Note: the PDK is modified. The flow below ran on ASAP7 with modified .lib files, in which the cells' delays, pin capacitances and power were randomly rescaled. The results are therefore not those of the original ASAP7. The other PDK files (.lef, .gds, wire RC) are unchanged.

**config.mk**
```make
export PLATFORM = asap7
export DESIGN_NAME = fighter_fsm
export DESIGN_NICKNAME = d
export VERILOG_FILES = /design/src/rtl/fighter_pkg.sv /design/src/rtl/fighter_phase_timer.sv /design/src/rtl/fighter_fsm.sv
export SDC_FILE = /design/constraint.sdc
export NUM_CORES = 1
export LEC_CHECK = 0
export BUFFER_PORTS_ARGS = -buffer_cell BUFx2_ASAP7_75t_R
export CAP_MARGIN = 40
export CORE_MARGIN = 1
export CORE_UTILIZATION = 54
export CORNER = WC
export CTS_CLUSTER_DIAMETER = 15
export CTS_CLUSTER_SIZE = 20
export DETAILED_ROUTE_END_ITERATION = 8
export GPL_ROUTABILITY_DRIVEN = 0
export PLACE_DENSITY = 0.79
export SYNTH_ARGS = -nofsm -noshare
export SYNTH_HDL_FRONTEND = slang
export SYNTH_SLANG_ARGS = --single-unit
export WC_NLDM_LIB_FILES = /design/modified/asap7sc7p5t_AO_RVT_SS_nldm_211120.lib /design/modified/asap7sc7p5t_INVBUF_RVT_SS_nldm_220122.lib /design/modified/asap7sc7p5t_OA_RVT_SS_nldm_211120.lib /design/modified/asap7sc7p5t_SIMPLE_RVT_SS_nldm_211120.lib /design/modified/asap7sc7p5t_SEQ_RVT_SS_nldm_220123.lib
```
**constraint.sdc**
```tcl
# times in ps, capacitances in fF
create_clock -name clk_game -period 950 [get_ports clk_game]
set_input_delay 190 -clock clk_game [delete_from_list [all_inputs] [get_ports clk_game]]
set_output_delay 190 -clock clk_game [all_outputs]
set_load 1 [all_outputs]
```
**src/rtl/fighter_pkg.sv**
```systemverilog
// rtl/fighter_pkg.sv - fighter state encoding and shared helpers
package fighter_pkg;

  localparam logic [3:0] ST_IDLE        = 4'd0;
  localparam logic [3:0] ST_LEFT        = 4'd1;
  localparam logic [3:0] ST_RIGHT       = 4'd2;
  localparam logic [3:0] ST_A1_STARTUP  = 4'd3;
  localparam logic [3:0] ST_A1_ACTIVE   = 4'd4;
  localparam logic [3:0] ST_A1_RECOVERY = 4'd5;
  localparam logic [3:0] ST_A2_STARTUP  = 4'd6;
  localparam logic [3:0] ST_A2_ACTIVE   = 4'd7;
  localparam logic [3:0] ST_A2_RECOVERY = 4'd8;
  localparam logic [3:0] ST_DAMAGE      = 4'd9;
  localparam logic [3:0] ST_BLOCK       = 4'd10;
  localparam logic [3:0] ST_KO          = 4'd11;

  // States IDLE..A2_RECOVERY are the ones where an incoming hit lands
  function automatic logic is_hittable(input logic [3:0] s);
    return s <= ST_A2_RECOVERY;
  endfunction

  function automatic int max_int(input int a, input int b);
    return (a > b) ? a : b;
  endfunction

endpackage

```
**src/rtl/fighter_phase_timer.sv**
```systemverilog
// rtl/fighter_phase_timer.sv - shared tick counter for timed fighter phases
module fighter_phase_timer #(
  parameter int CW = 4
) (
  input  logic          clk,
  input  logic          reset,
  input  logic          tick,
  input  logic          clear,
  input  logic [CW-1:0] last,
  output logic          expire
);

  logic [CW-1:0] count;

  always_ff @(posedge clk) begin
    if (reset) begin
      count <= '0;
    end else if (tick) begin
      count <= clear ? '0 : count + CW'(1);
    end
  end

  assign expire = (count == last);

endmodule

```
**src/rtl/fighter_fsm.sv**
```systemverilog
// rtl/fighter_fsm.sv - per-player fighter controller: movement, attacks, stun, health, KO
module fighter_fsm
  import fighter_pkg::*;
#(
  parameter int FACING_RIGHT = 1,
  parameter int XW           = 10,
  parameter int START_X      = 300,
  parameter int CHAR_WIDTH   = 128,
  parameter int SCREEN_WIDTH = 640,
  parameter int SPEED_FWD    = 3,
  parameter int SPEED_BACK   = 2,
  parameter int GAP          = 4,
  parameter int A1_STARTUP   = 5,
  parameter int A1_ACTIVE    = 2,
  parameter int A1_RECOVERY  = 16,
  parameter int A2_STARTUP   = 4,
  parameter int A2_ACTIVE    = 3,
  parameter int A2_RECOVERY  = 15,
  parameter int HITSTUN      = 15,
  parameter int BLOCKSTUN    = 10,
  parameter int HEALTH_MAX   = 3
) (
  input  logic                                  clk_game,
  input  logic                                  reset,
  input  logic                                  frame_tick,
  input  logic                                  btn_left,
  input  logic                                  btn_right,
  input  logic                                  btn_attack,
  input  logic [XW-1:0]                         opp_x,
  input  logic                                  hit_in,
  output logic [3:0]                            state,
  output logic [XW-1:0]                         pos_x,
  output logic                                  attack_active,
  output logic                                  attack_heavy,
  output logic [$clog2(HEALTH_MAX+1)-1:0]       health,
  output logic                                  ko
);

  localparam int HW     = $clog2(HEALTH_MAX + 1);
  localparam int MAXLEN = max_int(max_int(max_int(A1_STARTUP, A1_ACTIVE), max_int(A1_RECOVERY, A2_STARTUP)),
                                  max_int(max_int(A2_ACTIVE, A2_RECOVERY), max_int(HITSTUN, BLOCKSTUN)));
  localparam int CW     = (MAXLEN > 1) ? $clog2(MAXLEN) : 1;
  localparam int PW     = XW + 2;

  localparam logic [PW-1:0] K_CHW  = PW'(CHAR_WIDTH);
  localparam logic [PW-1:0] K_SF   = PW'(SPEED_FWD);
  localparam logic [PW-1:0] K_SB   = PW'(SPEED_BACK);
  localparam logic [PW-1:0] K_GAP  = PW'(GAP);
  localparam logic [PW-1:0] K_XMAX = PW'(SCREEN_WIDTH - CHAR_WIDTH);

  logic [3:0]    next_state;
  logic [XW-1:0] next_pos;
  logic [HW-1:0] next_health;
  logic [PW-1:0] px, ox, step_l, step_r;
  logic [CW-1:0] phase_last;
  logic          phase_expire;
  logic          moving_back;

  assign px = PW'(pos_x);
  assign ox = PW'(opp_x);
  assign moving_back = (FACING_RIGHT != 0) ? (state == ST_LEFT) : (state == ST_RIGHT);

  // Widened arithmetic so the gap and clamp tests can never wrap
  always_comb begin
    step_l = px;
    step_r = px;
    if (FACING_RIGHT != 0) begin
      step_l = (px >= K_SB) ? px - K_SB : '0;
      if (px + K_CHW + K_SF + K_GAP <= ox) step_r = px + K_SF;
    end else begin
      if (ox + K_CHW + K_GAP + K_SF <= px) step_l = px - K_SF;
      step_r = (px + K_SB >= K_XMAX) ? K_XMAX : px + K_SB;
    end
  end

  always_comb begin
    phase_last = '0;
    case (state)
      ST_A1_STARTUP:  phase_last = CW'(A1_STARTUP - 1);
      ST_A1_ACTIVE:   phase_last = CW'(A1_ACTIVE - 1);
      ST_A1_RECOVERY: phase_last = CW'(A1_RECOVERY - 1);
      ST_A2_STARTUP:  phase_last = CW'(A2_STARTUP - 1);
      ST_A2_ACTIVE:   phase_last = CW'(A2_ACTIVE - 1);
      ST_A2_RECOVERY: phase_last = CW'(A2_RECOVERY - 1);
      ST_DAMAGE:      phase_last = CW'(HITSTUN - 1);
      ST_BLOCK:       phase_last = CW'(BLOCKSTUN - 1);
      default:        phase_last = '0;
    endcase
  end

  always_comb begin
    next_state  = state;
    next_pos    = pos_x;
    next_health = health;
    if (hit_in && is_hittable(state)) begin
      if (moving_back) begin
        next_state = ST_BLOCK;
      end else if (health <= HW'(1)) begin
        next_health = '0;
        next_state  = ST_KO;
      end else begin
        next_health = health - HW'(1);
        next_state  = ST_DAMAGE;
      end
    end else begin
      case (state)
        ST_IDLE: begin
          if (btn_attack)                next_state = ST_A1_STARTUP;
          else if (btn_left && !btn_right) next_state = ST_LEFT;
          else if (btn_right && !btn_left) next_state = ST_RIGHT;
        end
        ST_LEFT: begin
          if (btn_attack)     next_state = ST_A2_STARTUP;
          else if (!btn_left) next_state = btn_right ? ST_RIGHT : ST_IDLE;
          else                next_pos   = XW'(step_l);
        end
        ST_RIGHT: begin
          if (btn_attack)      next_state = ST_A2_STARTUP;
          else if (!btn_right) next_state = btn_left ? ST_LEFT : ST_IDLE;
          else                 next_pos   = XW'(step_r);
        end
        ST_A1_STARTUP:  if (phase_expire) next_state = ST_A1_ACTIVE;
        ST_A1_ACTIVE:   if (phase_expire) next_state = ST_A1_RECOVERY;
        ST_A1_RECOVERY: if (phase_expire) next_state = ST_IDLE;
        ST_A2_STARTUP:  if (phase_expire) next_state = ST_A2_ACTIVE;
        ST_A2_ACTIVE:   if (phase_expire) next_state = ST_A2_RECOVERY;
        ST_A2_RECOVERY: if (phase_expire) next_state = ST_IDLE;
        ST_DAMAGE:      if (phase_expire) next_state = ST_IDLE;
        ST_BLOCK:       if (phase_expire) next_state = ST_IDLE;
        default:        next_state = state;
      endcase
    end
  end

  // Every state change restarts the counter, so each phase begins at zero
  fighter_phase_timer #(.CW(CW)) u_timer (
    .clk    (clk_game),
    .reset  (reset),
    .tick   (frame_tick),
    .clear  (next_state != state),
    .last   (phase_last),
    .expire (phase_expire)
  );

  always_ff @(posedge clk_game) begin
    if (reset) begin
      state         <= ST_IDLE;
      pos_x         <= XW'(START_X);
      health        <= HW'(HEALTH_MAX);
      attack_active <= 1'b0;
      attack_heavy  <= 1'b0;
      ko            <= 1'b0;
    end else if (frame_tick) begin
      state         <= next_state;
      pos_x         <= next_pos;
      health        <= next_health;
      attack_active <= (next_state == ST_A1_ACTIVE) || (next_state == ST_A2_ACTIVE);
      attack_heavy  <= (next_state >= ST_A2_STARTUP) && (next_state <= ST_A2_RECOVERY);
      ko            <= (next_state == ST_KO);
    end
  end

endmodule

```
**asap7_excerpts/config.mk**
```make
# Some lines of asap7/config.mk
# A value set with ?= is a default, which the design's own settings replace.
export DONT_USE_CELLS          = *x1p*_ASAP7* *xp*_ASAP7*
export DONT_USE_CELLS          += SDF* ICG*
export PLACE_DENSITY ?= 0.60
export MIN_ROUTING_LAYER       ?= M2
export MIN_CLK_ROUTING_LAYER   ?= M4
export MAX_ROUTING_LAYER       ?= M7
```
**asap7_excerpts/tech.lef**
```lef
# Some lines of asap7/lef/asap7_tech_1x_201209.lef
LAYER M1
  TYPE ROUTING ;
  DIRECTION VERTICAL ;
  PITCH 0.036 ;
  WIDTH 0.018 ;
END M1
LAYER M2
  TYPE ROUTING ;
  DIRECTION HORIZONTAL ;
  WIDTH 0.018 ;
  PITCH 0.045 0.036 ;
END M2
LAYER M3
  TYPE ROUTING ;
  DIRECTION VERTICAL ;
  PITCH 0.036 ;
  WIDTH 0.018 ;
END M3
LAYER M4
  TYPE ROUTING ;
  DIRECTION HORIZONTAL ;
  PITCH 0.048 ;
  WIDTH 0.024 ;
END M4
LAYER M5
  TYPE ROUTING ;
  DIRECTION VERTICAL ;
  PITCH 0.048 ;
  WIDTH 0.024 ;
END M5
LAYER M6
  TYPE ROUTING ;
  DIRECTION HORIZONTAL ;
  PITCH 0.064 ;
  WIDTH 0.032 ;
END M6
LAYER M7
  TYPE ROUTING ;
  DIRECTION VERTICAL ;
  PITCH 0.064 ;
  WIDTH 0.032 ;
  TYPE ROUTING ;
  DIRECTION VERTICAL ;
END M7
# Some lines of asap7/lef/asap7sc7p5t_28_R_1x_220121a.lef
SITE asap7sc7p5t
  CLASS CORE ;
  SIZE 0.054 BY 0.270 ;
END asap7sc7p5t
```
**asap7_excerpts/setRC.tcl**
```tcl
# Some lines of asap7/setRC.tcl
# Resistance in kohm and capacitance in fF, per um of wire. Final timing uses extracted values instead.
set_layer_rc -layer M2 -resistance 4.62311E-02 -capacitance 1.84542E-01
set_layer_rc -layer M3 -resistance 3.63251E-02 -capacitance 1.53955E-01
set_layer_rc -layer M4 -resistance 2.03083E-02 -capacitance 1.89434E-01
set_layer_rc -layer M5 -resistance 1.93005E-02 -capacitance 1.71593E-01
set_layer_rc -layer M6 -resistance 1.18619E-02 -capacitance 1.76146E-01
set_layer_rc -layer M7 -resistance 1.25311E-02 -capacitance 1.47030E-01
set_wire_rc -signal -resistance 3.23151E-02 -capacitance 1.73323E-01
set_wire_rc -clock -resistance 5.13971E-02 -capacitance 1.44549E-01
```
**asap7_excerpts/modified/cells.lib**
```liberty
/* modified .lib: these are not the original PDK's values */
/* Excerpt of the modified library that the flow read. It holds, for a selection of cell families,
   the type with the most total area after synthesis of the first run. It also covers part of the
   worst setup path after synthesis of the first run. Delay tables are given for some arcs of that
   path, cut to the rows and columns near its slews and loads. Where several tables fit an arc's
   edges, the slowest sets its delay; tables that set no delay on this path are left out. Further
   tables are examples, with their first few index points only. All files have the units and
   conditions of the first. Everything else is left out. */
/* /design/modified/asap7sc7p5t_AO_RVT_SS_nldm_211120.lib (modified) */
library (asap7sc7p5t_AO_RVT_SS_nldm_211120) {
  delay_model : table_lookup;
  capacitive_load_unit (1,ff);
  leakage_power_unit : "1pW";
  time_unit : "1ps";
  voltage_unit : "1V";
  nom_voltage : 0.63;
  lu_table_template (delay_template_7x7_x1) {
    variable_1 : input_net_transition;
    variable_2 : total_output_net_capacitance;
  }
  power_lut_template (power_template_7x7_x1) {
    variable_1 : input_transition_time;
    variable_2 : total_output_net_capacitance;
  }
  cell (AO21x1_ASAP7_75t_R) {
    area : 0.08748;
    leakage_power () {
      value : 1005.21;
    }
    pin (Y) {
      direction : output;
      function : "(A1 * A2) + (B)";
      max_capacitance : 46.08;
      timing () {
        related_pin : "A1";
        timing_sense : positive_unate;
        timing_type : combinational;
        cell_fall (delay_template_7x7_x1) {
          index_1 ("20, 40");
          index_2 ("0.72, 1.44, 2.88");
          values ( \
            "48.2106, 54.7637, 66.0394", \
            "56.7132, 63.3074, 74.5952" \
          );
        }
      }
      internal_power () {
        related_pin : "B";
        when : "(!A1 * !A2)";
        rise_power (power_template_7x7_x1) {
          index_1 ("5, 10, 20");
          index_2 ("0.72, 1.44, 2.88");
          values ( \
            "0.109815, 0.113417, 0.11617", \
            "0.106634, 0.110376, 0.113389", \
            "0.100785, 0.104096, 0.107845" \
          );
        }
      }
    }
    pin (A1) {
      direction : input;
      capacitance : 0.545376;
    }
    pin (A2) {
      direction : input;
      capacitance : 0.559947;
    }
    pin (B) {
      direction : input;
      capacitance : 0.560889;
    }
  }
}
/* /design/modified/asap7sc7p5t_INVBUF_RVT_SS_nldm_220122.lib (modified) */
library (asap7sc7p5t_INVBUF_RVT_SS_nldm_211120) {
  lu_table_template (delay_template_7x7_x1) {
    variable_1 : input_net_transition;
    variable_2 : total_output_net_capacitance;
  }
  cell (BUFx2_ASAP7_75t_R) {
    area : 0.0729;
    leakage_power () {
      value : 1093.82;
    }
    pin (Y) {
      direction : output;
      function : "A";
      max_capacitance : 92.16;
    }
    pin (A) {
      direction : input;
      capacitance : 0.56728;
    }
  }
  cell (BUFx6f_ASAP7_75t_R) {
    area : 0.1458;
    pin (Y) {
      direction : output;
      function : "A";
      max_capacitance : 184.32;
      timing () {
        related_pin : "A";
        timing_sense : positive_unate;
        timing_type : combinational;
        cell_fall (delay_template_7x7_x1) {
          index_1 ("20, 40, 80");
          index_2 ("2.88, 5.76, 11.52");
          values ( \
            "53.8713, 60.2, 70.7572", \
            "66.7381, 73.1099, 83.6118", \
            "85.6847, 92.5356, 103.664" \
          );
        }
      }
    }
    pin (A) {
      direction : input;
      capacitance : 1.25355;
    }
  }
  cell (INVx1_ASAP7_75t_R) {
    area : 0.04374;
    leakage_power () {
      value : 424.295;
    }
    pin (Y) {
      direction : output;
      function : "!A";
      max_capacitance : 46.08;
      timing () {
        related_pin : "A";
        timing_sense : negative_unate;
        timing_type : combinational;
        cell_rise (delay_template_7x7_x1) {
          index_1 ("5, 10");
          index_2 ("0.72, 1.44");
          values ( \
            "15.5996, 22.9586", \
            "18.3776, 25.7874" \
          );
        }
      }
    }
    pin (A) {
      direction : input;
      capacitance : 0.590341;
    }
  }
}
/* /design/modified/asap7sc7p5t_OA_RVT_SS_nldm_211120.lib (modified) */
library (asap7sc7p5t_OA_RVT_SS_nldm_211120) {
  lu_table_template (delay_template_7x7_x1) {
    variable_1 : input_net_transition;
    variable_2 : total_output_net_capacitance;
  }
  power_lut_template (power_template_7x7_x1) {
    variable_1 : input_transition_time;
    variable_2 : total_output_net_capacitance;
  }
  cell (OA211x2_ASAP7_75t_R) {
    area : 0.11664;
    pin (Y) {
      direction : output;
      function : "(A1 * B * C) + (A2 * B * C)";
      max_capacitance : 92.16;
      timing () {
        related_pin : "A1";
        timing_sense : positive_unate;
        timing_type : combinational;
        cell_fall (delay_template_7x7_x1) {
          index_1 ("40, 80, 160");
          index_2 ("1.44, 2.88");
          values ( \
            "63.7124, 70.5471", \
            "73.8817, 80.782", \
            "89.2902, 96.6306" \
          );
        }
      }
      timing () {
        related_pin : "B";
        timing_sense : positive_unate;
        timing_type : combinational;
        when : "(A1 * A2 * C)";
        cell_fall (delay_template_7x7_x1) {
          index_1 ("5, 10, 20, 40");
          index_2 ("1.44, 2.88");
          values ( \
            "58.9964, 65.9494", \
            "60.8932, 67.8655", \
            "64.4801, 71.4495", \
            "72.3474, 79.3121" \
          );
        }
      }
    }
    pin (A1) {
      direction : input;
      capacitance : 0.434417;
    }
    pin (A2) {
      direction : input;
      capacitance : 0.462147;
    }
    pin (B) {
      direction : input;
      capacitance : 0.350344;
    }
    pin (C) {
      direction : input;
      capacitance : 0.36015;
    }
  }
  cell (OA21x2_ASAP7_75t_R) {
    area : 0.10206;
    leakage_power () {
      value : 1547.32;
    }
    pin (Y) {
      direction : output;
      function : "(A1 * B) + (A2 * B)";
      max_capacitance : 92.16;
      internal_power () {
        related_pin : "B";
        when : "(!A1 * A2)";
        rise_power (power_template_7x7_x1) {
          index_1 ("5, 10, 20");
          index_2 ("1.44, 2.88, 5.76");
          values ( \
            "0.21887, 0.228485, 0.237443", \
            "0.215808, 0.225084, 0.234196", \
            "0.210635, 0.219035, 0.228135" \
          );
        }
      }
    }
    pin (A1) {
      direction : input;
      capacitance : 0.492485;
    }
    pin (A2) {
      direction : input;
      capacitance : 0.521207;
    }
    pin (B) {
      direction : input;
      capacitance : 0.510344;
    }
  }
}
/* /design/modified/asap7sc7p5t_SIMPLE_RVT_SS_nldm_211120.lib (modified) */
library (asap7sc7p5t_SIMPLE_RVT_SS_nldm_211120) {
  lu_table_template (delay_template_7x7_x1) {
    variable_1 : input_net_transition;
    variable_2 : total_output_net_capacitance;
  }
  cell (AND3x1_ASAP7_75t_R) {
    area : 0.08748;
    leakage_power () {
      value : 1251.47;
    }
    pin (Y) {
      direction : output;
      function : "(A * B * C)";
      max_capacitance : 46.08;
      timing () {
        related_pin : "A";
        timing_sense : positive_unate;
        timing_type : combinational;
        cell_rise (delay_template_7x7_x1) {
          index_1 ("5, 10");
          index_2 ("0.72, 1.44, 2.88");
          values ( \
            "39.1592, 46.2829, 58.6413", \
            "40.6374, 47.719, 60.1128" \
          );
        }
      }
    }
    pin (A) {
      direction : input;
      capacitance : 0.411501;
    }
    pin (B) {
      direction : input;
      capacitance : 0.38335;
    }
    pin (C) {
      direction : input;
      capacitance : 0.382757;
    }
  }
  cell (MAJx2_ASAP7_75t_R) {
    area : 0.13122;
    leakage_power () {
      value : 1345.33;
    }
    pin (Y) {
      direction : output;
      function : "(A * B) + (A * C) + (B * C)";
      max_capacitance : 92.16;
      timing () {
        related_pin : "A";
        timing_sense : positive_unate;
        timing_type : combinational;
        cell_rise (delay_template_7x7_x1) {
          index_1 ("5, 10, 20");
          index_2 ("1.44, 2.88, 5.76");
          values ( \
            "46.6137, 55.2713, 70.2636", \
            "48.856, 57.4895, 72.5001", \
            "53.5558, 62.1703, 77.1524" \
          );
        }
      }
    }
    pin (A) {
      direction : input;
      capacitance : 0.472498;
    }
    pin (B) {
      direction : input;
      capacitance : 0.889296;
    }
    pin (C) {
      direction : input;
      capacitance : 0.750228;
    }
  }
  cell (NAND2x1_ASAP7_75t_R) {
    area : 0.08748;
    leakage_power () {
      value : 856.716;
    }
    pin (Y) {
      direction : output;
      function : "(!A) + (!B)";
      max_capacitance : 46.08;
      timing () {
        related_pin : "A";
        timing_sense : negative_unate;
        timing_type : combinational;
        cell_rise (delay_template_7x7_x1) {
          index_1 ("5, 10, 20");
          index_2 ("0.72, 1.44, 2.88");
          values ( \
            "17.0587, 22.4678, 33.058", \
            "18.9325, 24.388, 35.0222", \
            "22.9641, 28.3865, 39.021" \
          );
        }
      }
    }
    pin (A) {
      direction : input;
      capacitance : 1.03589;
    }
    pin (B) {
      direction : input;
      capacitance : 1.03538;
    }
  }
  cell (NOR2x1_ASAP7_75t_R) {
    area : 0.08748;
    leakage_power () {
      value : 892.67;
    }
    pin (Y) {
      direction : output;
      function : "(!A * !B)";
      max_capacitance : 46.08;
      timing () {
        related_pin : "A";
        timing_sense : negative_unate;
        timing_type : combinational;
        cell_rise (delay_template_7x7_x1) {
          index_1 ("5, 10");
          index_2 ("0.72, 1.44");
          values ( \
            "23.4271, 31.2393", \
            "26.169, 34.0392" \
          );
        }
      }
    }
    pin (A) {
      direction : input;
      capacitance : 0.996617;
    }
    pin (B) {
      direction : input;
      capacitance : 1.01299;
    }
  }
  cell (OR3x1_ASAP7_75t_R) {
    area : 0.08748;
    leakage_power () {
      value : 516.748;
    }
    pin (Y) {
      direction : output;
      function : "(A) + (B) + (C)";
      max_capacitance : 46.08;
    }
    pin (A) {
      direction : input;
      capacitance : 0.450327;
    }
    pin (B) {
      direction : input;
      capacitance : 0.41894;
    }
    pin (C) {
      direction : input;
      capacitance : 0.419368;
    }
  }
  cell (OR5x1_ASAP7_75t_R) {
    area : 0.11664;
    pin (Y) {
      direction : output;
      function : "(A) + (B) + (C) + (D) + (E)";
      max_capacitance : 46.08;
      timing () {
        related_pin : "C";
        timing_sense : positive_unate;
        timing_type : combinational;
        cell_fall (delay_template_7x7_x1) {
          index_1 ("20, 40, 80");
          index_2 ("0.72, 1.44");
          values ( \
            "138.154, 152.073", \
            "144.821, 158.782", \
            "157.626, 171.683" \
          );
        }
      }
    }
    pin (A) {
      direction : input;
      capacitance : 0.396108;
    }
    pin (B) {
      direction : input;
      capacitance : 0.356486;
    }
    pin (C) {
      direction : input;
      capacitance : 0.355219;
    }
    pin (D) {
      direction : input;
      capacitance : 0.356269;
    }
    pin (E) {
      direction : input;
      capacitance : 0.386769;
    }
  }
  cell (XNOR2x2_ASAP7_75t_R) {
    area : 0.16038;
    leakage_power () {
      value : 1771.18;
    }
    pin (Y) {
      direction : output;
      function : "(A * B) + (!A * !B)";
      max_capacitance : 92.16;
      timing () {
        related_pin : "A";
        timing_sense : positive_unate;
        timing_type : combinational;
        when : "B";
        cell_rise (delay_template_7x7_x1) {
          index_1 ("5, 10");
          index_2 ("1.44, 2.88");
          values ( \
            "63.8073, 75.5829", \
            "66.4553, 78.2351" \
          );
        }
      }
    }
    pin (A) {
      direction : input;
      capacitance : 0.884147;
    }
    pin (B) {
      direction : input;
      capacitance : 0.841615;
    }
  }
}
/* /design/modified/asap7sc7p5t_SEQ_RVT_SS_nldm_220123.lib (modified) */
library (asap7sc7p5t_SEQ_RVT_SS_nldm_220123) {
  lu_table_template (delay_template_7x7) {
    variable_1 : input_net_transition;
    variable_2 : total_output_net_capacitance;
  }
  power_lut_template (passive_power_template_7x1) {
    variable_1 : input_transition_time;
  }
  cell (DFFHQNx1_ASAP7_75t_R) {
    area : 0.2916;
    leakage_power () {
      value : 2487.11;
    }
    pin (QN) {
      direction : output;
      function : "IQN";
      max_capacitance : 46.08;
      timing () {
        related_pin : "CLK";
        timing_sense : non_unate;
        timing_type : rising_edge;
        cell_fall (delay_template_7x7) {
          index_1 ("5, 10");
          index_2 ("0.72, 1.44");
          values ( \
            "88.2474, 98.8819", \
            "90.5679, 101.197" \
          );
        }
      }
    }
    pin (CLK) {
      direction : input;
      capacitance : 0.384109;
      internal_power () {
        when : "(!D * !QN)";
        fall_power (passive_power_template_7x1) {
          index_1 ("5, 10");
          values ( \
            "0.505458, 0.503103" \
          );
        }
      }
    }
    pin (D) {
      direction : input;
      capacitance : 0.451264;
    }
    ff (IQN,IQNN) {
      clocked_on : "CLK";
      next_state : "!D";
    }
  }
}
```
(results with the modified .lib)
* After elaboration in Yosys (flattened, before gate mapping)
Memories as Yosys holds them, arrays and structs flattened. A register that Yosys moved wholly into a read port is not among the register bits.
Cells that the tools add are included.
** Word-level totals
- Register bits :: 23
- ROM bits :: 64
- Input port bits :: 17
- Output and inout bits :: 19
- Word-level logic and storage cells :: 84
- Memories :: 1
** Operators by class
- $add $sub $neg :: 7
- $lt $le $gt $ge :: 6
- Equal/unequal tests :: 20
- Multiplexer cells :: 29
- Bitwise operators :: 2
- Reductions and logical operators :: 12
** Memory list
- (name not given) :: depth 16, width 4, read ports 1, clocked after memory_dff 1, wr ports 0, line fighter_fsm.sv:78 : case (state)
** Operators by type and width (count)
- 4-bit 2-to-1 mux :: 16
- 10-bit 2-to-1 mux :: 6
- 4-bit one-hot mux with 8 select lines :: 1
- 4-bit by 3-bit equality test with 1-bit output, second input constant :: 6
- 10-bit one-hot mux with 2 select lines :: 1
- 4-bit equality test, second input constant :: 4
- 11-bit by 2-bit adder with 12-bit output, second input constant :: 1
- 12-bit by 3-bit adder with 12-bit output, second input constant :: 1
- 12-bit by 10-bit <= comparator with 1-bit output :: 1
- 10-bit by 8-bit adder with 11-bit output, second input constant :: 1
- 10-bit by 2-bit adder with 10-bit output, second input constant :: 1
- 10-bit by 2-bit greater-or-equal comparator with 1-bit output, second input constant :: 1
- 10-bit by 2-bit subtractor with 10-bit output, second input constant :: 1
- 4-bit by 2-bit equality test with 1-bit output, second input constant :: 2
- 4-bit <= comparator, second input constant :: 2
- 2-bit 2-to-1 mux :: 4
- 2-bit != test, second input constant :: 4
- 8-bit AND reduction :: 1
- 4-bit by 1-bit adder with 4-bit output, second input constant :: 1
- 4-bit by 1-bit equality test with 1-bit output, second input constant :: 1
- 4-bit equality test :: 1
- 4-bit by 3-bit greater-or-equal comparator with 1-bit output, second input constant :: 1
- 1-bit logical AND :: 4
- 4-bit zero test :: 1
- other kinds (11) :: 13

* Logic depth before layout (Yosys ltp)
Gate-level depths: netlist of the first run.
- Depth in word-level cells :: 9
- Depth in mapped cells :: 12
- Depth with buffers taken out :: 8

* By module
From an unflattened synthesis of the first run, not the netlist that was laid out.
** Unflattened totals
- Cell total of the unflattened synthesis :: 375
- Area, all modules :: 42.574 µm²
** By module, submodules not included
- fighter_fsm :: instances 1, cells an instance 346, area an instance 38.477 µm²
- fighter_phase_timer :: instances 1, cells an instance 29, area an instance 4.097 µm²

* Worst setup path after synthesis of the first run
No wires, ideal clock.
- Path type :: reg2reg
- From :: register pos_x[6]
- To :: register pos_x[1]
- Setup time :: 12.6 ps
- Data arrival time :: 1035.4 ps
- Setup slack :: -98.0 ps
- Stages on the path, launching flop included :: 13
- Buffers on the path :: 4
- Clock period less this slack :: 1048.0 ps
- Cell sequence :: DFFHQNx1 -> BUFx6f -> OR3x1 -> BUFx6f -> OR3x1 -> AO33x2 -> OR5x1 -> OA211x2 -> OA21x2 -> BUFx6f -> AO21x1 -> OA211x2 -> BUFx6f
** On the way
- Word-level cells in the longest chain between the ends :: 6
- Elaborated cells on any way between the ends :: 11
- Those cells by class :: add/sub: 3; order compare: 2; eq/ne: 1; mux: 4; reduce/logical: 1
** Ends and longest elaborated chain
- start, declared :: line fighter_fsm.sv:32 : output logic [XW-1:0] pos_x,
- start signal, assigned :: line fighter_fsm.sv:148 : pos_x <= XW'(START_X);
- start signal, assigned :: line fighter_fsm.sv:155 : pos_x <= next_pos;
- 10-bit by 8-bit adder with 11-bit output :: line fighter_fsm.sv:69 : if (px + K_CHW + K_SF + K_GAP <= ox) step_r = px + K_SF;
- 11-bit by 2-bit adder with 12-bit output :: line fighter_fsm.sv:69
- 12-bit by 3-bit adder with 12-bit output :: line fighter_fsm.sv:69
- 12-bit by 10-bit <= comparator with 1-bit output :: line fighter_fsm.sv:69
- 2-bit by 1-bit != test with 1-bit output (no source line)
- 8-bit AND reduction (no source line)
Several ways; a longest one is shown, not always the timed one. The select of a mux whose other input is x is not followed.
A chain may end at the register's enable or synchronous reset.

* Worst setup path in the final report of the first run
- From :: register pos_x[4]
- To :: register pos_x[0]
Same word-level chain as after synthesis.

* Cells and area after synthesis of the first run, for the excerpt's cell types
** Instances and area
- DFFHQNx1 :: count 27, area 7.873 µm²
- AO21x1 :: count 34, area 2.974 µm²
- OA21x2 :: count 23, area 2.347 µm²
- AND3x1 :: count 23, area 2.012 µm²
- XNOR2x2 :: count 12, area 1.925 µm²
- NAND2x1 :: count 20, area 1.750 µm²
- OA211x2 :: count 14, area 1.633 µm²
- BUFx2 :: count 22, area 1.604 µm²
- OR3x1 :: count 16, area 1.400 µm²
- INVx1 :: count 30, area 1.312 µm²
- NOR2x1 :: count 13, area 1.137 µm²
- BUFx6f :: count 5, area 0.729 µm²
- MAJx2 :: count 4, area 0.525 µm²
- OR5x1 :: count 3, area 0.350 µm²
- other types (24) :: count 117, area 13.676 µm²
- total :: count 363, area 41.247 µm²

* Slew, load and delay along the worst setup path after synthesis of the first run
No wires, ideal clock.
** Launch
- Path type :: reg2reg
- Clock arrival at the launching flip-flop :: 0.0 ps
** Arcs
- DFFHQNx1 :: timing arc CLK->QN, edge in and out rise->fall, slew at the input 0.0 ps, load 1.25 fF, arc delay 93.8 ps, output arrival 93.8 ps
- BUFx6f :: timing arc A->Y, edge in and out fall->fall, slew at the input 48.1 ps, load 5.92 fF, arc delay 77.4 ps, output arrival 171.1 ps
- OR3x1 :: timing arc C->Y, edge in and out fall->fall, slew at the input 34.3 ps, load 1.25 fF, arc delay 104.4 ps, output arrival 275.5 ps
- BUFx6f :: timing arc A->Y, edge in and out fall->fall, slew at the input 49.5 ps, load 6.45 fF, arc delay 79.0 ps, output arrival 354.5 ps
- OR3x1 :: timing arc C->Y, edge in and out fall->fall, slew at the input 36.0 ps, load 0.45 fF, arc delay 93.0 ps, output arrival 447.5 ps
- AO33x2 :: timing arc B2->Y, edge in and out fall->fall, slew at the input 34.8 ps, load 0.36 fF, arc delay 88.8 ps, output arrival 536.3 ps
- OR5x1 :: timing arc C->Y, edge in and out fall->fall, slew at the input 27.2 ps, load 1.27 fF, arc delay 151.2 ps, output arrival 687.6 ps
- OA211x2 :: timing arc A1->Y, edge in and out fall->fall, slew at the input 64.0 ps, load 1.36 fF, arc delay 69.4 ps, output arrival 757.0 ps
- OA21x2 :: timing arc A2->Y, edge in and out fall->fall, slew at the input 27.0 ps, load 2.18 fF, arc delay 50.5 ps, output arrival 807.5 ps
- BUFx6f :: timing arc A->Y, edge in and out fall->fall, slew at the input 24.3 ps, load 5.55 fF, arc delay 62.5 ps, output arrival 870.0 ps
- AO21x1 :: timing arc A1->Y, edge in and out fall->fall, slew at the input 31.5 ps, load 0.35 fF, arc delay 49.7 ps, output arrival 919.7 ps
- OA211x2 :: timing arc B->Y, edge in and out fall->fall, slew at the input 18.4 ps, load 1.25 fF, arc delay 63.0 ps, output arrival 982.7 ps
- BUFx6f :: timing arc A->Y, edge in and out fall->fall, slew at the input 26.5 ps, load 0.45 fF, arc delay 52.7 ps, output arrival 1035.4 ps
** At the end point
- Data arrival time :: 1035.4 ps
- Required time :: 937.4 ps
- Setup slack :: -98.0 ps

(results with the modified .lib)
==> results.toml, run 1 <==
[timing]
rsz0062_at_grt = "false"
fmax_mhz = 1088
setup_violations = 0
holdWs_ps = 133.9
finalHoldViolations = 0
finalCritPeriodShare_pct = 96.74
slew_headroom_pct = 37.52
tightest_slew_ps = 199.9
period_minus_slack_ps = 919.1
maxSlewViolCount = 0
skew_ps = 16.55

[yosys]
ys_async_sr_fraction_pct = 0
ys.flop_type = "DFFHQNx1"
ys_seq_area_share_pct = 19.09
synthTopCellsByArea = "DFFHQNx1, AO21x1, OA21x2, AND3x1, XNOR2x2"
synth.distinct_cells = 38
ys_ff_latch = 27
synth.top_cells.by_count = "AO21x1, INVx1, DFFHQNx1, AND3x1, OA21x2"
syn_nets = 380
yosys.cell_count.top_type = "AO21x1"
synthesis.instances = 363
postSynthAreaPerCell_um2 = 0.1136
synth_top_area_share_pct = 19.09
yosysWarnings = 1
yosysTopAreaCell = "DFFHQNx1"
synth_area_um2 = 41.25

[worst_setup_path]
end_kind = "flip-flop"
start_kind = "flip-flop"
critPathSlowestCell = "OR5x1"
crit_required_ps = 1085
path_class = "flip-flop to flip-flop"
cp.arrival_ps = 1054
crit_buf_inv = 1
path_cells = "BUFx2 -> OR2x2 -> OAI21x1 -> AO33x2 -> OR5x1 -> OA211x2 -> OAI21x1 -> OA211x2 -> OR2x2"
crit_fanout = 12
critical-path-max-stage-delay_ps = 157
cp_top_family = "simple AND/OR/NAND/NOR gates"

[clocking]
cts_num_sinks = 27
htreeDepth = 1
ctsHoldBuffers = 0
worstSkewPairLatency_ps = 147
root_buffer = "BUFx2"
cts_tree = "done"
cts_buffers = 3
postCtsSetupBuffers = 0
path_clk_slew_ps = 117
cts_resized = 0
clockBufferDepth = 2

[layout]
final_nets = 407
antennaDiodeCount = 0
drive_above_1_share_pct = 41.39
multi_input_area_um2 = 29.03
utilization_pct = 59.39
syn_to_final_growth_pct = 8.165
n_fill_cell = 456
regArea_um2 = 7.873

[power_and_ir_drop]
p_leak_nw = 372.0
pwr_density_cell_nw_per_um2 = 1632
ir_drop_mv = 0.7253

[routing]
via_count = 3321
wl_um = 787
viasPerCell = 7.331
wl_per_cell_um = 1.737
drt_pass1_iterations = 4
route.detailed.drc = 0
ant_nets = 0
drtIter0Drc = 96

[global_route]
grt_pass1_wl_mm = 1.324
grtUsageTotal_pct = 8.563
grt_overflow = 0
grt_max_degree = 16
grt_pass1_vias = 3070

[outcome]
status = "completed"

[floorplan]
die_w_um = 10.74
fp.dieH_um = 10.74
start_util_pct = 54.91
die_area_um2 = 115.3
ios = 36
rows = 32
core_um2 = 75.12

[placed_design]
hpwlAfterDp_um = 617.4
io_buffers = 35

[flow_run]
drv_cap = 0

[min_path]
worstHoldPathType = "flip-flop to flip-flop"
final timing paths:
check / slack (ps) / end / cells past startpoint / from
setup reg to reg: 31 / pos_x[0]$_SDFFE_PP0P_ / 9 / pos_x[4]$_SDFFE_PP0P_
hold / removal: 134 / ko$_SDFFE_PP0P_ / 2 / ko$_SDFFE_PP0P_
hold reg to reg: 134 / ko$_SDFFE_PP0P_ / 2 / ko$_SDFFE_PP0P_
setup / recovery: 31 / pos_x[0]$_SDFFE_PP0P_ / 9 / pos_x[4]$_SDFFE_PP0P_
report_power, final:
part           switching, mW  internal, mW  leakage [nW]
logic                 0.0132        0.0169           311
registers            0.00113        0.0315          58.9
clock network        0.00682       0.00293          2.07
layout by cell type, fill, tap and decap left out, drive strengths merged, types with 2 or more instances in the layout:
| master | count |
|---|---|
| OA22 | 3 |
| OA21 | 23 |
| INV | 32 |
| OR4 | 5 |
| AOI21 | 9 |
| AOI211 | 3 |
| AO32 | 8 |
| AND4 | 12 |
| NAND2 | 20 |
| OA211 | 14 |
| XOR2 | 4 |
| OR2 | 14 |
| OR5 | 3 |
| XNOR2 | 12 |
| NOR2 | 13 |
| AND5 | 2 |
| MAJ | 4 |
| BUF | 60 |
| NOR3 | 4 |
| DFFHQN | 27 |
| OR3 | 16 |
| AND3 | 23 |
| OAI21 | 15 |
| AND2 | 17 |
| AO31 | 3 |
| AO21 | 34 |
worst register-to-register path, stage by stage, from the launching register on:
cell and delay, ps:
DFFHQNx1 131, BUFx2 114, OR2x2 131, OAI21x1 24
AO33x2 94, OR5x1 157, OA211x2 73, OAI21x1 58
OA211x2 67, OR2x2 58
area by class of cell:
class / instances / share of cell area (%)
inverters: 31 / 3.105
well taps: 64 / 4.183
clock buffers: 3 / 0.4902
multi-input cells: 270 / 65.07
repair buffers: 57 / 9.379
clock inverters: 1 / 0.1307
flip-flops and latches: 27 / 17.65
per-layer routing:
metal	routed length [µm]	GRT usage [%]	up-vias	part of all wire [%]
M7	0	0	-	0
M6	0	0	0	0
M5	21	1.416	0	2.7
M4	79	2.188	25	10
M3	383	17.41	186	49
M2	303	20.38	1765	39
M1	-	-	1345	-
per-stage QoR:
stage               instances  instance area (µm²)  power (mW)  setup slack, ps  setup TNS (ps)
floorplan                 363                41.32     0.06010           -96.80          -551.5
global placement          449                44.32     0.06348            25.66               0
detailed placement        449                44.32     0.06377            14.40               0
CTS                       453                44.60     0.07284            19.30               0
global route              453                44.61     0.07517            9.712               0
finish                    453                44.61     0.07282            30.94               0
state kept, by name (all words and copies together), names as in the netlist:
signal / flops
ko: 1
attack_heavy: 1
phase_last: 4
u_timer.count: 4
health: 2
attack_active: 1
state: 4
pos_x: 10
cell families (layout without fill, tap and decap cells):
family          Yosys count  after routing  share of synthesized area, %
compound gates          120            120                         33.30
fa+ha+maj                 4              4                         1.273
simple gates            130            130                         29.41
buf+inv                  66             92                         10.71
xor+xnor                 16             16                         6.221
flops                    27             27                         19.09
Power figures use the tool's default switching activity.
==> inputs of run 2 (changes only) <==
Settings changed: CORE_UTILIZATION 54 to 49, PLACE_DENSITY 0.79 to 0.73.
(results with the modified .lib)
==> results.toml, run 2 (synthesis results as in run 1) <==
[global_route]
grt_pass1_wl_mm = 1.323
grtUsageTotal_pct = 7.918
grt_pass1_vias = 3017
grt_overflow = 0
grt_max_degree = 16

[floorplan]
die_w_um = 11.17
rows = 33
ios = 36
start_util_pct = 50.73
fp.dieH_um = 11.17
core_um2 = 81.31
die_area_um2 = 124.9

[routing]
drtIter0Drc = 59
wl_per_cell_um = 1.785
viasPerCell = 7.346
route.detailed.drc = 0
wl_um = 814
via_count = 3350
drt_pass1_iterations = 4
ant_nets = 0

[timing]
skew_ps = 19.01
finalCritPeriodShare_pct = 97.05
rsz0062_at_grt = "false"
finalHoldViolations = 0
tns_ps = 0
maxSlewViolCount = 0
fmax_mhz = 1085
period_minus_slack_ps = 922.0
slew_headroom_pct = 44.76
tightest_slew_ps = 176.8
setup_violations = 0

[worst_setup_path]
start_kind = "flip-flop"
critical-path-max-stage-delay_ps = 161
path_class = "flip-flop to flip-flop"
cp.arrival_ps = 1061
critPathSlowestCell = "OR5x1"
crit_required_ps = 1089
crit_fanout = 8
end_kind = "flip-flop"
path_cells = "OR3x2 -> BUFx2 -> OA21x2 -> OA21x2 -> OR5x1 -> OA211x2 -> OAI21x1 -> OA211x2 -> OR2x2"
r2r_setup_slack_ps = 28

[clocking]
clockBufferDepth = 2
cts_tree = "done"
root_buffer = "BUFx2"
path_clk_slew_ps = 124
worstSkewPairLatency_ps = 150
cts_buffers = 3
htreeDepth = 1
postCtsSetupBuffers = 0
cts_num_sinks = 27

[layout]
n_fill_cell = 471
final_common_cell = "BUFx2"
antennaDiodeCount = 0
regMostFlops = "pos_x"
largest_reg_flops = 10
multi_input_area_um2 = 29.03
regArea_um2 = 7.873
syn_to_final_growth_pct = 8.483
final_cell_mix = "BUFx2, AO21x1, INVx1, DFFHQNx1"
final_nets = 408
drive_above_1_share_pct = 41.54

[min_path]
worstHoldPathType = "input port to flip-flop"

[placed_design]
io_buffers = 35
hpwlAfterDp_um = 637.1

[power_and_ir_drop]
pwr_density_cell_nw_per_um2 = 1636
p_leak_nw = 372.6
ir_drop_mv = 0.6761
finalPower_mw = 0.07322

[outcome]
status = "completed"

[flow_run]
drv_cap = 0
-- run 2: changes by cell type in the layout (fill, tap and decap cells not counted), sizes merged --
| cell | previous run | this run |
|---|---|---|
| BUF | 60 | 61 |
-- run 2: per-layer routing --
layer  vias to the layer above  global-route usage (%)  wire (µm)
M1                        1347                       -          -
M2                        1804                   19.33        336
M3                         172                   15.48        389
M4                          27                   1.753         62
M5                           0                   1.787         26
M6                           0                       0          0
M7                           -                       0          0
-- run 2: timing repair --
action	4_1_cts	5_1_grt
gates resized for setup	0	1
hold buffers	0	0
setup endpoints to repair	0	5
-- run 2: worst max-delay path: cells and delay by family (launching register included) --
family                 cells  cell delay (ps)
DFF                        1              137
AOI/OAI and AO/OA          5              291
and+or+nand+nor            3              375
buffers and inverters      1              107
-- run 2: path summary, 6_finish.rpt --
kind                         start                             to  cells past startpoint
max          pos_x[5]$_SDFFE_PP1P_          pos_x[0]$_SDFFE_PP0P_                      9
min                          reset  u_timer.count[1]$_SDFFE_PP0P_                      3
max reg2reg  pos_x[5]$_SDFFE_PP1P_          pos_x[0]$_SDFFE_PP0P_                      9
min reg2reg        ko$_SDFFE_PP0P_                ko$_SDFFE_PP0P_                      2
-- run 2: area by class of cell --
cell class,instances,share of cell area (%)
Clock buffer,3,0.4888
Clock inverter,1,0.1303
Inverter,31,3.095
Multi-Input combinational cell,270,64.87
Sequential cell,27,17.60
Tap cell,66,4.301
Timing Repair Buffer,58,9.515
-- run 2: where the power goes --
part,internal (mW),switching [mW]
clock network,0.00293,0.00710
registers,0.0315,0.00118
logic,0.0169,0.0132
total,0.0513,0.0215
-- run 2: per-stage QoR --
| step | utilization [%] | hold slack [ps] | area [µm²] | cells | setup slack (ps) |
|---|---|---|---|---|---|
| after floorplan | - | 129.0 | 41.32 | 363 | -96.80 |
| after global placement | 54.67 | 133.1 | 44.45 | 452 | 25.26 |
| after detailed placement | 54.67 | 136.1 | 44.45 | 452 | 13.37 |
| after CTS | 55.01 | 115.7 | 44.73 | 456 | 11.76 |
| after global routing | 55.03 | 115.8 | 44.75 | 456 | 1.604 |
| final | 55.03 | 116.3 | 44.75 | 456 | 28.03 |
==> inputs of run 3 (changes only) <==
Settings changed: CELL_PAD_IN_SITES_DETAIL_PLACEMENT from default to 0, CELL_PAD_IN_SITES_GLOBAL_PLACEMENT from default to 2, CORE_UTILIZATION 49 to 41, PLACE_DENSITY 0.73 to default, PLACE_DENSITY_LB_ADDON from default to 0.1, TNS_END_PERCENT from default to 50.
Clock period 950 ps to 1180 ps, I/O delays scaled along.
(results with the modified .lib)
==> results.toml, run 3 (synthesis results as in run 1) <==
[worst_setup_path]
crit_cells = 8
worstReg2RegStart = "pos_x[6]$_SDFFE_PP0P_"
critPathSlowestCell = "OR3x1"
crit_fanout = 12
crit_buf_inv = 0
cp.arrival_ps = 1209
cp_top_family = "simple AND/OR/NAND/NOR gates"
critical-path-max-stage-delay_ps = 194
path_class = "flip-flop to flip-flop"
start_kind = "flip-flop"
worstRegToRegCells = 8
crit_required_ps = 1350
path_cells = "OR3x1 -> OR2x2 -> AO33x2 -> OR5x1 -> OA211x2 -> OA21x2 -> OR3x1 -> OA21x2"
crit_start = "pos_x[6]$_SDFFE_PP0P_"
r2r_setup_slack_ps = 141
crit_end = "pos_x[5]$_SDFFE_PP1P_"
r2r-end = "pos_x[5]$_SDFFE_PP1P_"
end_kind = "flip-flop"

[power_and_ir_drop]
pwr_density_cell_nw_per_um2 = 1359
p_leak_nw = 358.6
finalPower_mw = 0.05952
ir_drop_mv = 0.4072

[layout]
final_common_cell = "BUFx2"
final_nets = 394
fin_cells = 448
regMostFlops = "pos_x"
n_fill_cell = 545
syn_to_final_growth_pct = 6.221
antennaDiodeCount = 0
largest_reg_flops = 10
drive_above_1_share_pct = 39.10
final_cell_mix = "BUFx2, AO21x1, INVx1, DFFHQNx1"

[timing]
period_minus_slack_ps = 1039
tns_ps = 0
finalHoldViolations = 0
tightest_slew_ps = 261.0
slew_headroom_pct = 18.44
fmax_mhz = 962.3
skew_ps = 14.10
finalCritPeriodShare_pct = 88.06
rsz0062_at_grt = "false"
setup_slack_ps = 140.9
setup_violations = 0
maxSlewViolCount = 0

[outcome]
status = "completed"

[floorplan]
die_area_um2 = 144.7
rows = 36
start_util_pct = 42.48
fp.dieH_um = 12.03
core_um2 = 97.10
ios = 36
die_w_um = 12.03

[clocking]
cts_resized = 0
cts_tree = "done"
htreeDepth = 1
clockBufferDepth = 2
cts_num_sinks = 27
postCtsSetupBuffers = 0
worstSkewPairLatency_ps = 154
root_buffer = "BUFx2"
cts_buffers = 3
ctsHoldBuffers = 0
path_clk_slew_ps = 135

[placed_design]
hpwlAfterDp_um = 684
dp_slack_ps = 161.2
placed_cells = 444
io_buffers = 35

[global_route]
grt_pass1_wl_mm = 1.423
grt_overflow = 0
grtUsageTotal_pct = 7.268
grt_max_degree = 17
grt_pass1_vias = 2904

[routing]
wl_per_cell_um = 1.969
wl_um = 882
ant_nets = 0
drt_pass1_iterations = 3
route.detailed.drc = 0
viasPerCell = 7.348
via_count = 3292
drtIter0Drc = 90

[flow_run]
drv_cap = 0

[min_path]
worstHoldPathType = "flip-flop to flip-flop"
whs_path_depth = 2
## run 3: how the worst min path moves through the flow
stage | start | end
floorplan | ko$_SDFFE_PP0P_ | ko$_SDFFE_PP0P_
global placement | ko$_SDFFE_PP0P_ | ko$_SDFFE_PP0P_
detailed placement | ko$_SDFFE_PP0P_ | ko$_SDFFE_PP0P_
CTS | ko$_SDFFE_PP0P_ | ko$_SDFFE_PP0P_
global route | ko$_SDFFE_PP0P_ | ko$_SDFFE_PP0P_
finish | ko$_SDFFE_PP0P_ | ko$_SDFFE_PP0P_
## run 3: tightest hold or removal path, cell delays in order (launching register included)
cell,delay (ps)
DFFHQNx1,130
OA21x2,43
NOR2x1,19
## run 3: metal layers
layer | vias to the layer above | share of wire (%) | routed length (µm) | global-route usage (%)
M5 | 0 | 2.0 | 18 | 1.487
M2 | 1804 | 42 | 374 | 17.62
M4 | 20 | 5.7 | 50 | 1.059
M6 | 0 | 0 | 0 | 0
M7 | - | 0 | 0 | 0
M3 | 149 | 50 | 439 | 14.88
M1 | 1319 | - | - | -
## run 3: power breakdown
group,leakage (nW),switching [mW],total (mW),internal (mW)
combinational,297,0.0101,0.0235,0.0131
clock,2.28,0.00655,0.00924,0.00269
sequential,58.9,0.00122,0.0268,0.0255
total,359,0.0179,0.0595,0.0413
## run 3: cell type report
type | instances | area, µm² | area share, %
Clock buffer | 3 | 0.2187 | 0.4992
Clock inverter | 1 | 0.07290 | 0.1664
Inverter | 31 | 1.385 | 3.161
Multi-Input combinational cell | 270 | 28.96 | 66.09
Sequential cell | 27 | 7.873 | 17.97
Tap cell | 72 | 2.100 | 4.792
Timing Repair Buffer | 44 | 3.208 | 7.321
## run 3: metrics by stage
stage	instance area, µm²	util (%)	hold slack, ps
after floorplan	41.25	-	129.0
after global placement	43.52	44.82	134.5
after detailed placement	43.52	44.82	136.9
after CTS	43.81	45.12	136.0
after global routing	43.81	45.12	142.3
final	43.81	45.12	135.4
